$ cat src/rtl/alu_pkg.sv
// Shared types for the pipelined ALU: opcode encoding and handshake FSM states.
package alu_pkg;

  localparam int unsigned ALU_OP_W = 4;

  typedef enum logic [ALU_OP_W-1:0] {
    OP_ADD = 4'h0,
    OP_SUB = 4'h1,
    OP_INC = 4'h2,
    OP_DEC = 4'h3,
    OP_AND = 4'h4,
    OP_OR  = 4'h5,
    OP_XOR = 4'h6,
    OP_ADC = 4'h7,
    OP_SBC = 4'h8,
    OP_SHL = 4'h9,
    OP_SHR = 4'hA,
    OP_SAR = 4'hB,
    OP_ROL = 4'hC,
    OP_ROR = 4'hD,
    OP_MUL = 4'hE,
    OP_CMP = 4'hF
  } alu_op_t;

  typedef enum logic [1:0] {
    IDLE,
    BUSY,
    HOLD
  } alu_state_t;

endpackage

$ cat src/rtl/alu_mul_seq.sv
// Shift-add multiplier: one partial product per cycle, WIDTH cycles per product.
module alu_mul_seq #(
  parameter int unsigned WIDTH = 8
) (
  input  logic               clk,
  input  logic               reset_n,
  input  logic               start,
  input  logic [WIDTH-1:0]   a,
  input  logic [WIDTH-1:0]   b,
  output logic               busy,
  output logic               done,
  output logic [2*WIDTH-1:0] prod
);

  localparam int unsigned CntW = $clog2(WIDTH + 1);

  logic [2*WIDTH-1:0] acc_q, acc_d, mcand_q;
  logic [WIDTH-1:0]   mplier_q;
  logic [CntW-1:0]    cnt_q;
  logic               busy_q;

  // prod is the accumulator including the current step, so it is final while done is high
  always_comb begin
    acc_d = acc_q + (mplier_q[0] ? mcand_q : '0);
  end

  assign busy = busy_q;
  assign done = busy_q && (cnt_q == CntW'(1));
  assign prod = acc_d;

  always_ff @(posedge clk or negedge reset_n) begin
    if (!reset_n) begin
      acc_q    <= '0;
      mcand_q  <= '0;
      mplier_q <= '0;
      cnt_q    <= '0;
      busy_q   <= 1'b0;
    end else if (start) begin
      acc_q    <= '0;
      mcand_q  <= {{WIDTH{1'b0}}, a};
      mplier_q <= b;
      cnt_q    <= CntW'(WIDTH);
      busy_q   <= 1'b1;
    end else if (busy_q) begin
      acc_q    <= acc_d;
      mcand_q  <= mcand_q << 1;
      mplier_q <= mplier_q >> 1;
      cnt_q    <= cnt_q - CntW'(1);
      if (done) begin
        busy_q <= 1'b0;
      end
    end
  end

endmodule

$ cat src/rtl/alu_pipe.sv
// Handshaked ALU: single-cycle datapath, sequential multiply, result and flags registered together.
module alu_pipe
  import alu_pkg::*;
#(
  parameter int unsigned WIDTH  = 8,
  parameter bit          MUL_EN = 1'b1
) (
  input  logic                clk,
  input  logic                reset_n,
  input  logic                in_valid,
  output logic                in_ready,
  input  logic [ALU_OP_W-1:0] op,
  input  logic [WIDTH-1:0]    in_a,
  input  logic [WIDTH-1:0]    in_b,
  output logic                out_valid,
  input  logic                out_ready,
  output logic [WIDTH-1:0]    out,
  output logic [WIDTH-1:0]    out_hi,
  output logic                flag_zero,
  output logic                flag_neg,
  output logic                flag_carry,
  output logic                flag_ovf
);

  localparam int unsigned Msb = WIDTH - 1;

  alu_state_t       state_q, state_d;
  logic             rdy_q;
  logic [WIDTH-1:0] out_q, hi_q;
  logic             z_q, n_q, c_q, v_q;

  alu_op_t            op_e;
  logic               accept, is_mul, mul_start, mul_busy, mul_done;
  logic               load_alu, load_mul;
  logic [2*WIDTH-1:0] mul_prod;
  logic [WIDTH-1:0]   mul_lo, mul_hi;

  assign op_e      = alu_op_t'(op);
  assign is_mul    = MUL_EN && (op_e == OP_MUL);
  assign in_ready  = rdy_q && !mul_busy && ((state_q == IDLE) || ((state_q == HOLD) && out_ready));
  assign accept    = in_valid && in_ready;
  assign mul_start = accept && is_mul;
  assign mul_lo    = mul_prod[WIDTH-1:0];
  assign mul_hi    = mul_prod[2*WIDTH-1:WIDTH];

  generate
    if (MUL_EN) begin : g_mul
      alu_mul_seq #(.WIDTH(WIDTH)) u_mul (
        .clk    (clk),
        .reset_n(reset_n),
        .start  (mul_start),
        .a      (in_a),
        .b      (in_b),
        .busy   (mul_busy),
        .done   (mul_done),
        .prod   (mul_prod)
      );
    end else begin : g_no_mul
      assign mul_busy = 1'b0;
      assign mul_done = 1'b0;
      assign mul_prod = '0;
    end
  endgenerate

  logic [WIDTH:0]   a_x, bop_x, ci_x, sum;
  logic             arith, is_sub;
  logic [WIDTH-1:0] res;
  logic             res_c, res_v;

  // All add/subtract ops share one (WIDTH+1)-bit path; bit WIDTH is carry or borrow
  always_comb begin
    a_x    = {1'b0, in_a};
    bop_x  = {1'b0, in_b};
    ci_x   = '0;
    arith  = 1'b0;
    is_sub = 1'b0;
    sum    = '0;
    res    = '0;
    res_c  = 1'b0;
    res_v  = 1'b0;
    case (op_e)
      OP_ADD: arith = 1'b1;
      OP_ADC: begin arith = 1'b1; ci_x = {{WIDTH{1'b0}}, c_q}; end
      OP_INC: begin arith = 1'b1; bop_x = {{WIDTH{1'b0}}, 1'b1}; end
      OP_SUB, OP_CMP: begin arith = 1'b1; is_sub = 1'b1; end
      OP_SBC: begin arith = 1'b1; is_sub = 1'b1; ci_x = {{WIDTH{1'b0}}, c_q}; end
      OP_DEC: begin arith = 1'b1; is_sub = 1'b1; bop_x = {{WIDTH{1'b0}}, 1'b1}; end
      OP_AND: res = in_a & in_b;
      OP_OR:  res = in_a | in_b;
      OP_XOR: res = in_a ^ in_b;
      OP_SHL: begin res = {in_a[WIDTH-2:0], 1'b0};      res_c = in_a[Msb]; end
      OP_SHR: begin res = {1'b0, in_a[WIDTH-1:1]};      res_c = in_a[0];   end
      OP_SAR: begin res = {in_a[Msb], in_a[WIDTH-1:1]}; res_c = in_a[0];   end
      OP_ROL: begin res = {in_a[WIDTH-2:0], in_a[Msb]}; res_c = in_a[Msb]; end
      OP_ROR: begin res = {in_a[0], in_a[WIDTH-1:1]};   res_c = in_a[0];   end
      default: ;
    endcase
    if (arith) begin
      sum   = is_sub ? (a_x - bop_x - ci_x) : (a_x + bop_x + ci_x);
      res   = sum[WIDTH-1:0];
      res_c = sum[WIDTH];
      res_v = (is_sub ? (in_a[Msb] != bop_x[Msb]) : (in_a[Msb] == bop_x[Msb]))
              && (res[Msb] != in_a[Msb]);
    end
  end

  always_comb begin
    state_d  = state_q;
    load_alu = accept && !is_mul;
    load_mul = (state_q == BUSY) && mul_done;
    case (state_q)
      IDLE: if (accept) state_d = is_mul ? BUSY : HOLD;
      BUSY: if (mul_done) state_d = HOLD;
      HOLD: begin
        if (accept) begin
          state_d = is_mul ? BUSY : HOLD;
        end else if (out_ready) begin
          state_d = IDLE;
        end
      end
      default: state_d = IDLE;
    endcase
  end

  always_ff @(posedge clk or negedge reset_n) begin
    if (!reset_n) begin
      state_q <= IDLE;
      rdy_q   <= 1'b0;
      out_q   <= '0;
      hi_q    <= '0;
      z_q     <= 1'b0;
      n_q     <= 1'b0;
      c_q     <= 1'b0;
      v_q     <= 1'b0;
    end else begin
      state_q <= state_d;
      rdy_q   <= 1'b1;
      if (load_mul) begin
        out_q <= mul_lo;
        hi_q  <= mul_hi;
        z_q   <= (mul_lo == '0);
        n_q   <= mul_lo[Msb];
        c_q   <= |mul_hi;
        v_q   <= 1'b0;
      end else if (load_alu) begin
        out_q <= res;
        hi_q  <= '0;
        z_q   <= (res == '0);
        n_q   <= res[Msb];
        c_q   <= res_c;
        v_q   <= res_v;
      end
    end
  end

  assign out_valid  = (state_q == HOLD);
  assign out        = out_q;
  assign out_hi     = hi_q;
  assign flag_zero  = z_q;
  assign flag_neg   = n_q;
  assign flag_carry = c_q;
  assign flag_ovf   = v_q;

endmodule

$ cat config.mk
export PLATFORM = asap7
export DESIGN_NAME = alu_pipe
export DESIGN_NICKNAME = d
export VERILOG_FILES = /design/src/rtl/alu_pkg.sv /design/src/rtl/alu_mul_seq.sv /design/src/rtl/alu_pipe.sv
export SDC_FILE = /design/constraint.sdc
export NUM_CORES = 1
export LEC_CHECK = 0
export ABC_AREA = 1
export BUFFER_PORTS_ARGS = -buffer_cell BUFx2_ASAP7_75t_R
export CORE_UTILIZATION = 45
export CORNER = BC
export CTS_CLUSTER_SIZE = 12
export DETAILED_ROUTE_END_ITERATION = 8
export SLEW_MARGIN = 30
export SYNTH_ARGS = -nofsm -noshare
export SYNTH_HDL_FRONTEND = slang
export SYNTH_SLANG_ARGS = --single-unit
$ cat constraint.sdc
# times in ps, capacitances in fF
create_clock -name clk -period 1030 [get_ports clk]
set_clock_uncertainty 20 [all_clocks]
set_input_delay 206 -clock clk [delete_from_list [all_inputs] [get_ports clk]]
set_output_delay 206 -clock clk [all_outputs]
set_load 0.5 [all_outputs]
==> out/results.ini, run 1 <==
[run_status]
status=finished, final reports clean

[sta]
fin_crit_sh_pct=47.1
finalSetupViolations=0
hold_viol=0
max_freq_mhz=2060
slew_headroom_pct=39.0
worst_slew_pin_slew_ps=195
rsz0062_at_grt=false
tns_ps=0
min_period_ps=485
drv_slew=0

[logic_synthesis]
avgSynthCellArea_sq_um=0.121
synth_area_leader_cell=DFFASRHQNx1
yosys_most_used_dff=DFFASRHQNx1
synth_cells=707
yosysSeqAreaShare_pct=29.7
async_reset_ff_share_pct=100
synth_top_cell_area_share_pct=29.7
ys_warn_count=1
ys_ff_latch=67
synthMostInstantiatedCell=INVx1
mappedNetlistArea_sq_um=85.5
ys_types=40
synthTopCellsByArea=DFFASRHQNx1, NOR2x1, INVx1
synth_common_cells=INVx1, NOR2x1, NAND2x1

[route]
m2_length_um=674
num_vias=6294
m3_length_um=948
drt_iter0_markers=106
routed-wl-m4_um=137
postRouteAntennaNets=0
viasPerCell=6.92
routed_wl_um=1820
drc=0
routedWlPerCell_um=2.00
drt_pre_antenna_iters=4

[worst_setup_path]
critPathSlowestCell=FAx1
cp_top_family=simple AND/OR/NAND/NOR gates
crit_cells=17
slowest_delay_ps=42
path_buf_inv=3
r2r_cells=17
ff2ff_setup_slack_ps=563
worstPathCellList=BUFx2 -> NAND2x1 -> INVx1 -> NAND2x1 -> AOI21x1 -> FAx1 -> INVx1 -> NAND2x1 -> AOI21x1 -> OR2x2 -> AOI21x1 -> NAND2x1 -> NOR2x1 -> NAND3x1 -> NOR2x1 -> NAND2x1 -> AOI21x1
cp_max_fo=12
cp-end-kind=register
crit_required_ps=1043
crit_arrival_ps=498
worst_setup_path_start_kind=input port
cpMostUsedCell=NAND2x1
critical_path_class=input port to register

[clocking]
clk_latency_ps=48
cts_hold_buffers=0
cts.sinks=67
cts_setup_buffers=0
cts_resized=0
cts_tree=built
clkTransAtPathRegs_ps=18
cts_buffers=9
cts_root_buf=BUFx4
clockBufferDepth=2
htree_levels=3

[floorplanning]
chipHeight_um=15.8
initial_core_util_pct=46.2
pin_count=46
fp.dieW_um=15.8
core_sq_um=185
floorplan.rows=50
die_area_sq_um=249

[worst_hold_path]
min_path_cells=1
hold_class=register to register

[placement]
portBuffers=45
dp.cells=893
gp_congestion=0.580
place_hpwl_um=1470
postPlaceCellArea_sq_um=92.8

[cells_and_area]
antenna_cells=0
synthToLayoutAreaGrowth_pct=11.0
layoutNonFillerInstCount=909
nFillCells=1021
nNetsFinal=834
post-route-util_pct=51.3
final_area_sq_um=94.9
final_layout_size_suffix_gt1_share_pct=18.3

[power_and_ir_drop]
cellPowerDensity_mw_per_mm2=4670
p_total_uw=443
p_leak_nw=49.3
peakVddDrop_uv=1080

[grt]
grt_pass1_wl_um=2920
grt_use_total_pct=9.22
grt_max_degree=43
grt_pass1_vias=5859
overflow=0

[job]
cap_violations=0

stage by stage:
stage                     setup WS, ps  hold WS, ps
after floorplan                    536         17.0
after global placement             506         18.7
after detailed placement           500         20.1
after CTS                          545         20.1
after global routing               536         21.7
final                              545         19.8
cell type report:
| type | instances | area (sq um) | share of cell area, % |
|---|---|---|---|
| well taps | 100 | 2.92 | 3.07 |
| clock buffers | 11 | 1.39 | 1.46 |
| clock inverters | 5 | 0.714 | 0.753 |
| flip-flops and latches | 67 | 25.4 | 26.8 |
| repair buffers | 47 | 3.92 | 4.13 |
| multi-input cells | 467 | 51.2 | 54.0 |
| tie cells | 68 | 2.97 | 3.13 |
| inverters | 144 | 6.39 | 6.73 |
where the power goes:
group          switching (mW)  leakage, nW  internal [mW]
Sequential             0.0251         7.03          0.121
Clock                  0.0410         1.55         0.0377
Combinational           0.126         40.7         0.0926
Total                   0.192         49.3          0.251
path summary, 6_finish.rpt:
kind,start,endpoint
setup / recovery,op[1],flag_zero$_DFFE_PN0P_
hold / removal,out_hi[6]$_DFFE_PN0P_,out_hi[6]$_DFFE_PN0P_
setup reg to reg,g_mul.u_mul.mplier_q[0]$_DFFE_PN0P_,flag_carry$_DFFE_PN0P_
hold reg to reg,out_hi[6]$_DFFE_PN0P_,out_hi[6]$_DFFE_PN0P_
max in group asynchronous,reset_n,g_mul.u_mul.mplier_q[7]$_DFFE_PN0P_
min in group asynchronous,reset_n,out_hi[7]$_DFFE_PN0P_
flip-flops by register name (all words and copies together), names as in the netlist:
signal                count
out_hi                    8
g_mul.u_mul.mcand_q      16
rdy_q                     1
state_q                   2
g_mul.u_mul.cnt_q         4
flag_carry                1
g_mul.u_mul.busy          1
flag_ovf                  1
g_mul.u_mul.acc_q        16
out                       8
g_mul.u_mul.mplier_q      8
flag_zero                 1
per-layer routing:
metal | part of all wire, % | up-vias | GRT usage, %
M7 | 0 | - | 0
M6 | 0 | 0 | 0
M5 | 3.1 | 0 | 2.68
M4 | 7.5 | 55 | 2.24
M3 | 52 | 299 | 19.8
M2 | 37 | 3506 | 20.1
M1 | - | 2434 | -
cells in the final DEF, fill, tap and decap left out, types with 3 or more instances in the layout:
cell type	count
BUFx2	45
NAND2x2	4
AO221x1	8
OAI22x1	5
NOR2x1	74
DFFASRHQNx1	67
OA21x2	11
AOI22x1	7
NAND2x1	68
NOR3x1	7
BUFx4	9
XOR2x2	23
AND2x2	27
INVx2	4
AOI211x1	3
AO22x1	22
MAJx2	3
OAI21x1	48
TIEHIx1	68
NAND3x1	4
FAx1	6
INVx5	3
AOI21x1	44
AO21x1	39
AND3x1	20
AO32x1	25
OR3x1	3
INVx1	139
cells by family after synthesis:
family / synth area share (%)
compound gates: 29.1
xor+xnor: 4.69
fa+ha+maj: 1.89
buf+inv: 10.3
flops: 29.7
other cells: 0.0512
simple gates: 24.2
No activity file was read; power rests on OpenSTA's default activity.
==> run 2: changes to the inputs <==
==> constraint.sdc (replaced) <==
# times in ps, capacitances in fF
create_clock -name clk -period 480 [get_ports clk]
set_clock_uncertainty 20 [all_clocks]
set_input_delay 96 -clock clk [delete_from_list [all_inputs] [get_ports clk]]
set_output_delay 96 -clock clk [all_outputs]
set_load 0.5 [all_outputs]
==> run 2 against run 1 <==
  * Non-clock buffer count rose by 6
  * Via count rose by 0.13%
  * Sequential share of layout area fell by 0.090 points
  * Clock-buffer cell count rose by 1
  * Critical path depth did not move
  * Clock power rose by 120%
  * Critical endpoint is now flag_carry$_DFFE_PN0P_
==> out/results.ini, run 2 (same netlist as run 1, synthesis figures left out) <==
[placement]
gp_congestion=0.599  ; +3.3%
place_hpwl_um=1510  ; +3.3%
portBuffers=45  ; unchanged

[clocking]
cts_resized=0  ; unchanged
cts.sinks=67  ; unchanged
cts_tree=built
cts_root_buf=BUFx4
clockBufferDepth=2  ; unchanged
cts_hold_buffers=0  ; unchanged
htree_levels=3  ; unchanged
clk_latency_ps=48  ; about the same
cts_setup_buffers=0  ; unchanged
cts_buffers=9  ; unchanged
clkTransAtPathRegs_ps=18  ; about the same

[sta]
fin_crit_sh_pct=77.1
slew_headroom_pct=58.8  ; +20 points
max_freq_mhz=2700
finalSetupViolations=0  ; unchanged
rsz0062_at_grt=false
tns_ps=0  ; unchanged
hold_viol=0  ; unchanged
min_period_ps=370
drv_slew=0  ; unchanged
worst_slew_pin_slew_ps=132  ; -63.4 ps

[run_status]
status=finished, final reports clean

[cells_and_area]
most-common-layout-cells=INVx1, NOR2x1, NAND2x1, TIEHIx1, DFFASRHQNx1
layout_commonest_cell=INVx1
nNetsFinal=840  ; +0.72%
synthToLayoutAreaGrowth_pct=11.4
antenna_cells=0  ; unchanged
final_layout_size_suffix_gt1_share_pct=18.9  ; +0.60 points
reg_top3=g_mul.u_mul.acc_q x16, g_mul.u_mul.mcand_q x16

[power_and_ir_drop]
p_leak_nw=49.9  ; +1.2%
p_total_uw=967  ; +120%
cellPowerDensity_mw_per_mm2=10200  ; +120%
peakVddDrop_uv=2230  ; +110%

[route]
drt_pre_antenna_iters=4  ; unchanged
num_vias=6302  ; +0.13%
viasPerCell=6.89  ; -0.53%
drt_iter0_markers=135  ; +27%
routed_wl_um=1870  ; +2.6%
drc=0  ; unchanged
postRouteAntennaNets=0  ; unchanged
routedWlPerCell_um=2.04  ; +1.9%

[floorplanning]
floorplan.rows=50  ; unchanged
core_sq_um=185  ; unchanged
die_area_sq_um=249  ; unchanged
pin_count=46  ; unchanged
chipHeight_um=15.8  ; unchanged
fp.dieW_um=15.8  ; unchanged
initial_core_util_pct=46.2  ; unchanged

[grt]
overflow=0  ; unchanged
grt_pass1_wl_um=3000  ; +2.8%
grt_use_total_pct=9.48  ; +0.25 points
grt_max_degree=35  ; -19%
grt_pass1_vias=5952  ; +1.6%

[worst_setup_path]
r2r_cells=17  ; unchanged
reg2reg_from=g_mul.u_mul.mplier_q[0]$_DFFE_PN0P_
cp-startpoint=g_mul.u_mul.mplier_q[0]$_DFFE_PN0P_
ff2ff_setup_slack_ps=110  ; -453 ps
crit_arrival_ps=384  ; -114 ps
critPathSlowestCell=DFFASRHQNx1
timing.rr.end=flag_carry$_DFFE_PN0P_
cp-end-kind=register
cp_max_fo=3  ; -9
critical_path_class=register to register
cpMostUsedCell=AOI21x1
worst_setup_path_start_kind=register
slowest_delay_ps=51  ; +9 ps
cp-endpoint=flag_carry$_DFFE_PN0P_
worstPathCellList=NOR2x1 -> NAND2x1 -> FAx1 -> NOR2x1 -> AOI21x1 -> OAI21x1 -> FAx1 -> AOI211x1 -> NOR2x1 -> AOI21x1 -> OAI21x1 -> NOR2x1 -> OAI21x1 -> AOI21x1 -> AOI21x1 -> NOR3x1 -> AOI21x1
crit_required_ps=494  ; -549 ps

[worst_hold_path]
hold_class=register to register

[job]
cap_violations=0  ; unchanged

## run 2: cell types whose count changed in the layout (fill, tap and decap cells not counted), sizes merged
cell	delta
BUF	+7
CKINVDC	-1
## run 2: where the power goes
group	internal (mW)	switching, mW
Clock	0.0916	0.0821
Sequential	0.259	0.0482
Combinational	0.205	0.281
## run 2: worst min path at each step
stage | start | endpoint | depth (start not counted)
3_5_place_dp | out_hi[6]$_DFFE_PN0P_ | out_hi[6]$_DFFE_PN0P_ | 1
3_3_place_gp | out_hi[6]$_DFFE_PN0P_ | out_hi[6]$_DFFE_PN0P_ | 1
5_1_grt | out_hi[6]$_DFFE_PN0P_ | out_hi[6]$_DFFE_PN0P_ | 1
6_report | out_hi[6]$_DFFE_PN0P_ | out_hi[6]$_DFFE_PN0P_ | 1
4_1_cts | out_hi[6]$_DFFE_PN0P_ | out_hi[6]$_DFFE_PN0P_ | 1
2_1_floorplan | out_hi[6]$_DFFE_PN0P_ | out_hi[6]$_DFFE_PN0P_ | 1
## run 2: critical path, delay by kind of cell, from the launching register on
kind | cells | cell delay (ps)
flops | 1 | 51
fa+ha+maj | 2 | 56
compound gates | 9 | 130
simple gates | 6 | 95
## run 2: routing by layer
metal / share of wire, % / GRT usage [%] / wire, um
M7: 0 / 0 / 0
M6: 0 / 0 / 0
M5: 1.8 / 1.93 / 34
M4: 5.9 / 1.78 / 110
M3: 55 / 21.2 / 1020
M2: 38 / 20.8 / 702
## run 2: through the flow
stage / setup WS (ps) / cells / utilization, % / area [sq um] / hold slack, ps
floorplan: 96.4 / 774 / - / 88.4 / 17.0
global placement: 72.3 / 897 / 50.1 / 92.7 / 18.4
detailed placement: 65.6 / 899 / 50.4 / 93.3 / 18.9
CTS: 110 / 915 / 51.4 / 95.2 / 19.0
global route: 90.8 / 915 / 51.4 / 95.2 / 20.3
finish: 110 / 915 / 51.4 / 95.2 / 18.9
## run 2: final cells by class
class	count	area, sq um
Fill cell	1009	89.9
Multi-Input combinational cell	467	51.2
Sequential cell	67	25.4
Inverter	144	6.39
Timing Repair Buffer	53	4.39
Tie cell	68	2.97
Tap cell	100	2.92
Clock buffer	12	1.62
Clock inverter	4	0.335
==> run 3: changes to the inputs <==
--- a/config.mk
+++ b/config.mk
@@ -5,7 +5,7 @@
 export SDC_FILE = /design/constraint.sdc
 export NUM_CORES = 1
 export LEC_CHECK = 0
-export ABC_AREA = 1
+export ABC_AREA = 0
 export BUFFER_PORTS_ARGS = -buffer_cell BUFx2_ASAP7_75t_R
 export CORE_UTILIZATION = 45
 export CORNER = BC
==> constraint.sdc (replaced) <==
# times in ps, capacitances in fF
create_clock -name clk -period 380 [get_ports clk]
set_clock_uncertainty 20 [all_clocks]
set_input_delay 76 -clock clk [delete_from_list [all_inputs] [get_ports clk]]
set_output_delay 76 -clock clk [all_outputs]
set_load 0.5 [all_outputs]
==> run 3 against run 2 <==
  * The run now ends with setup timing unresolved
  * Critical path depth grew 2
  * Sequential power rose by 49%
  * Synthesized cell count is 13% lower
  * Via count rose by 1.4%
  * Sequential cell count is the same
  * Global-route usage up 0.44 points
  * Area after synthesis down 5.0%
  * Worst hold slack gained 0.074 ps
  * Fmax shrank 16%
  * Clock power grew 9%
  * Die area is 4.4% lower
  * Wire length increased by 4.0%
  * Largest cell class unchanged
==> out/results.ini, run 3 <==
[run_status]
status=complete, but fails checks
violations=setup timing

[worst_hold_path]
hold_class=register to register

[logic_synthesis]
synth_area_leader_cell=DFFASRHQNx1
synth_top_cell_area_share_pct=31.3  ; +1.6 points
ys_ff_latch=67  ; unchanged
synth_common_cells=INVx1, DFFASRHQNx1, AO21x1
yosys_most_used_dff=DFFASRHQNx1
async_reset_ff_share_pct=100  ; unchanged
synthTopCellsByArea=DFFASRHQNx1, XNOR2x2, AO21x1
synthMostInstantiatedCell=INVx1
ys_warn_count=1  ; unchanged
synth_cells=616  ; -13%
mappedNetlistArea_sq_um=81.2  ; -5.0%
ys_types=46  ; +15%
yosysSeqAreaShare_pct=31.3  ; +1.6 points
avgSynthCellArea_sq_um=0.132  ; +9.0%

[cells_and_area]
antenna_cells=0  ; unchanged
nFillCells=980  ; -2.9%
reg_top3=g_mul.u_mul.acc_q x16, g_mul.u_mul.mcand_q x16
layoutNonFillerInstCount=873  ; -4.6%
nNetsFinal=800  ; -4.8%
layout_commonest_cell=INVx1
synthToLayoutAreaGrowth_pct=18.2
most-common-layout-cells=INVx1, TIEHIx1, DFFASRHQNx1, BUFx3, AO21x1
final_layout_size_suffix_gt1_share_pct=37.0  ; +18 points

[worst_setup_path]
r2r_cells=19  ; +2
cp-endpoint=flag_carry$_DFFE_PN0P_
worstPathCellList=BUFx3 -> OR2x2 -> FAx1 -> INVx1 -> AO21x1 -> AO221x1 -> OA21x2 -> FAx1 -> INVx1 -> OR4x1 -> OA211x2 -> AOI221x1 -> OA211x2 -> AND2x4 -> AOI211x1 -> AOI211x1 -> AND5x1 -> AOI211x1 -> AO21x1
slowest_delay_ps=48  ; -3 ps
crit_cells=19  ; +2
ff2ff_setup_slack_ps=-61  ; -171 ps
timing.rr.end=flag_carry$_DFFE_PN0P_
cp_max_fo=4  ; +1
cp-startpoint=g_mul.u_mul.mplier_q[0]$_DFFE_PN0P_
cpMostUsedCell=AOI211x1
crit_arrival_ps=467  ; +83 ps
cp-end-kind=register
crit_required_ps=406  ; -88 ps
path_buf_inv=3  ; +3
cp_top_family=compound AO/OA/AOI/OAI gates
reg2reg_from=g_mul.u_mul.mplier_q[0]$_DFFE_PN0P_
worst_setup_path_start_kind=register
critPathSlowestCell=DFFASRHQNx1
critical_path_class=register to register

[floorplanning]
core_sq_um=177  ; -4.3%
initial_core_util_pct=45.8  ; -0.34 points
floorplan.rows=49  ; -2.0%
die_area_sq_um=238  ; -4.4%
fp.dieW_um=15.4  ; -2.2%
chipHeight_um=15.4  ; -2.2%
pin_count=46  ; unchanged

[sta]
drv_slew=0  ; unchanged
slew_headroom_pct=54.4  ; -4.4 points
finalSetupViolations=10  ; +10
timing.hold.ws_ps=18.9  ; +0.0740 ps
hold_viol=0  ; unchanged
max_freq_mhz=2270  ; -16%
worst_slew_pin_slew_ps=146  ; +14.1 ps
rsz0062_at_grt=true
fin_crit_sh_pct=116  ; +39 points
min_period_ps=441  ; +70.7 ps
fin_ws_ps=-60.7  ; -171 ps

[power_and_ir_drop]
cellPowerDensity_mw_per_mm2=14700  ; +44%
peakVddDrop_uv=3050  ; +36%
p_leak_nw=54.8  ; +9.8%

[clocking]
cts_hold_buffers=0  ; unchanged
cts_buffers=9  ; unchanged
cts_tree=built
clk_latency_ps=49  ; +2 ps
clockBufferDepth=2  ; unchanged
clkTransAtPathRegs_ps=21  ; +4 ps
cts_root_buf=BUFx4
htree_levels=3  ; unchanged
cts.sinks=67  ; unchanged

[grt]
grt_pass1_vias=5987  ; +0.59%
grt_max_degree=38  ; +8.6%
overflow=0  ; unchanged
grt_use_total_pct=9.92  ; +0.44 points
grt_pass1_wl_um=3040  ; +1.3%

[placement]
dp.cells=854  ; -5.0%
portBuffers=45  ; unchanged
place_hpwl_um=1490  ; -1.5%
gp_congestion=0.583  ; -2.7%

[route]
num_vias=6391  ; +1.4%
routed-wl-m4_um=150  ; +36%
m2_length_um=689  ; -1.9%
viasPerCell=7.32  ; +6.3%
drt_iter0_markers=234  ; +73%
routedWlPerCell_um=2.22  ; +9.0%
m3_length_um=1070  ; +4.7%
drc=0  ; unchanged
routed_wl_um=1940  ; +4.0%
drt_pre_antenna_iters=5  ; +1
postRouteAntennaNets=0  ; unchanged

[job]
cap_violations=0  ; unchanged

## run 3: cell types whose count changed after synthesis, sizes merged, moves of 32 or more
cell   change
INV       -71
OR3       +32
NAND2     -43
XNOR2     +38
NOR2      -54
AOI21     -39
## run 3: how the worst min path moves through the flow
stage / start / to / slack [ps] / depth (start not counted)
after detailed placement: out_hi[2]$_DFFE_PN0P_ / out_hi[2]$_DFFE_PN0P_ / 19 / 1
final: out_hi[3]$_DFFE_PN0P_ / out_hi[3]$_DFFE_PN0P_ / 19 / 1
after global placement: out_hi[5]$_DFFE_PN0P_ / out_hi[5]$_DFFE_PN0P_ / 19 / 1
after global routing: out_hi[3]$_DFFE_PN0P_ / out_hi[3]$_DFFE_PN0P_ / 20 / 1
after floorplan: flag_zero$_DFFE_PN0P_ / flag_zero$_DFFE_PN0P_ / 17 / 1
after CTS: out_hi[2]$_DFFE_PN0P_ / out_hi[2]$_DFFE_PN0P_ / 19 / 1
## run 3: power by group
part           total [mW]  switching [mW]  internal (mW)
combinational       0.758           0.378          0.380
sequential          0.460           0.116          0.344
clock               0.189           0.118         0.0709
total                1.41           0.613          0.795
## run 3: logic make-up after synthesis
kind of cell / Yosys count / synth area share, %
fa+ha+maj: 15 / 2.96
flops: 67 / 31.3
simple gates: 189 / 21.4
compound gates: 180 / 26.2
other cells: 1 / 0.0539
buf+inv: 114 / 8.15
xor+xnor: 50 / 9.97
## run 3: per-stage QoR
stage | utilization [%] | worst slack (ps) | area [sq um] | power (mW) | setup TNS, ps
after floorplan | - | -116 | 85.5 | 1.08 | -897
after global routing | 54.2 | -74.9 | 96.0 | 1.46 | -436
after CTS | 54.0 | -57.7 | 95.7 | 1.41 | -277
final | 54.2 | -60.7 | 96.0 | 1.41 | -309
after detailed placement | 52.7 | -67.1 | 93.4 | 1.21 | -508
after global placement | 52.7 | -60.0 | 93.4 | 1.20 | -452
## run 3: layout make-up
class	count	area [sq um]	area share [%]
multi-input combinational	434	49.5	51.6
sequential	67	25.4	26.5
timing repair buffer	117	9.94	10.4
inverter	73	3.25	3.39
tie	68	2.97	3.10
tap	98	2.86	2.98
clock inverter	7	1.11	1.15
clock buffer	9	0.919	0.957
## run 3: repair_timing
item,in CTS,in global routing
setup endpoints to repair,12,14
setup buffers,3,3
resized for setup,2,6
cloned,0,0
pin swaps,9,6
hold endpoints to repair,0,0
## run 3: routing by layer
metal | share of wire [%] | GRT usage, %
M7 | 0 | 0
M6 | 0 | 0
M5 | 1.8 | 2.07
M4 | 7.7 | 2.25
M3 | 55 | 22.3
M2 | 36 | 21.0
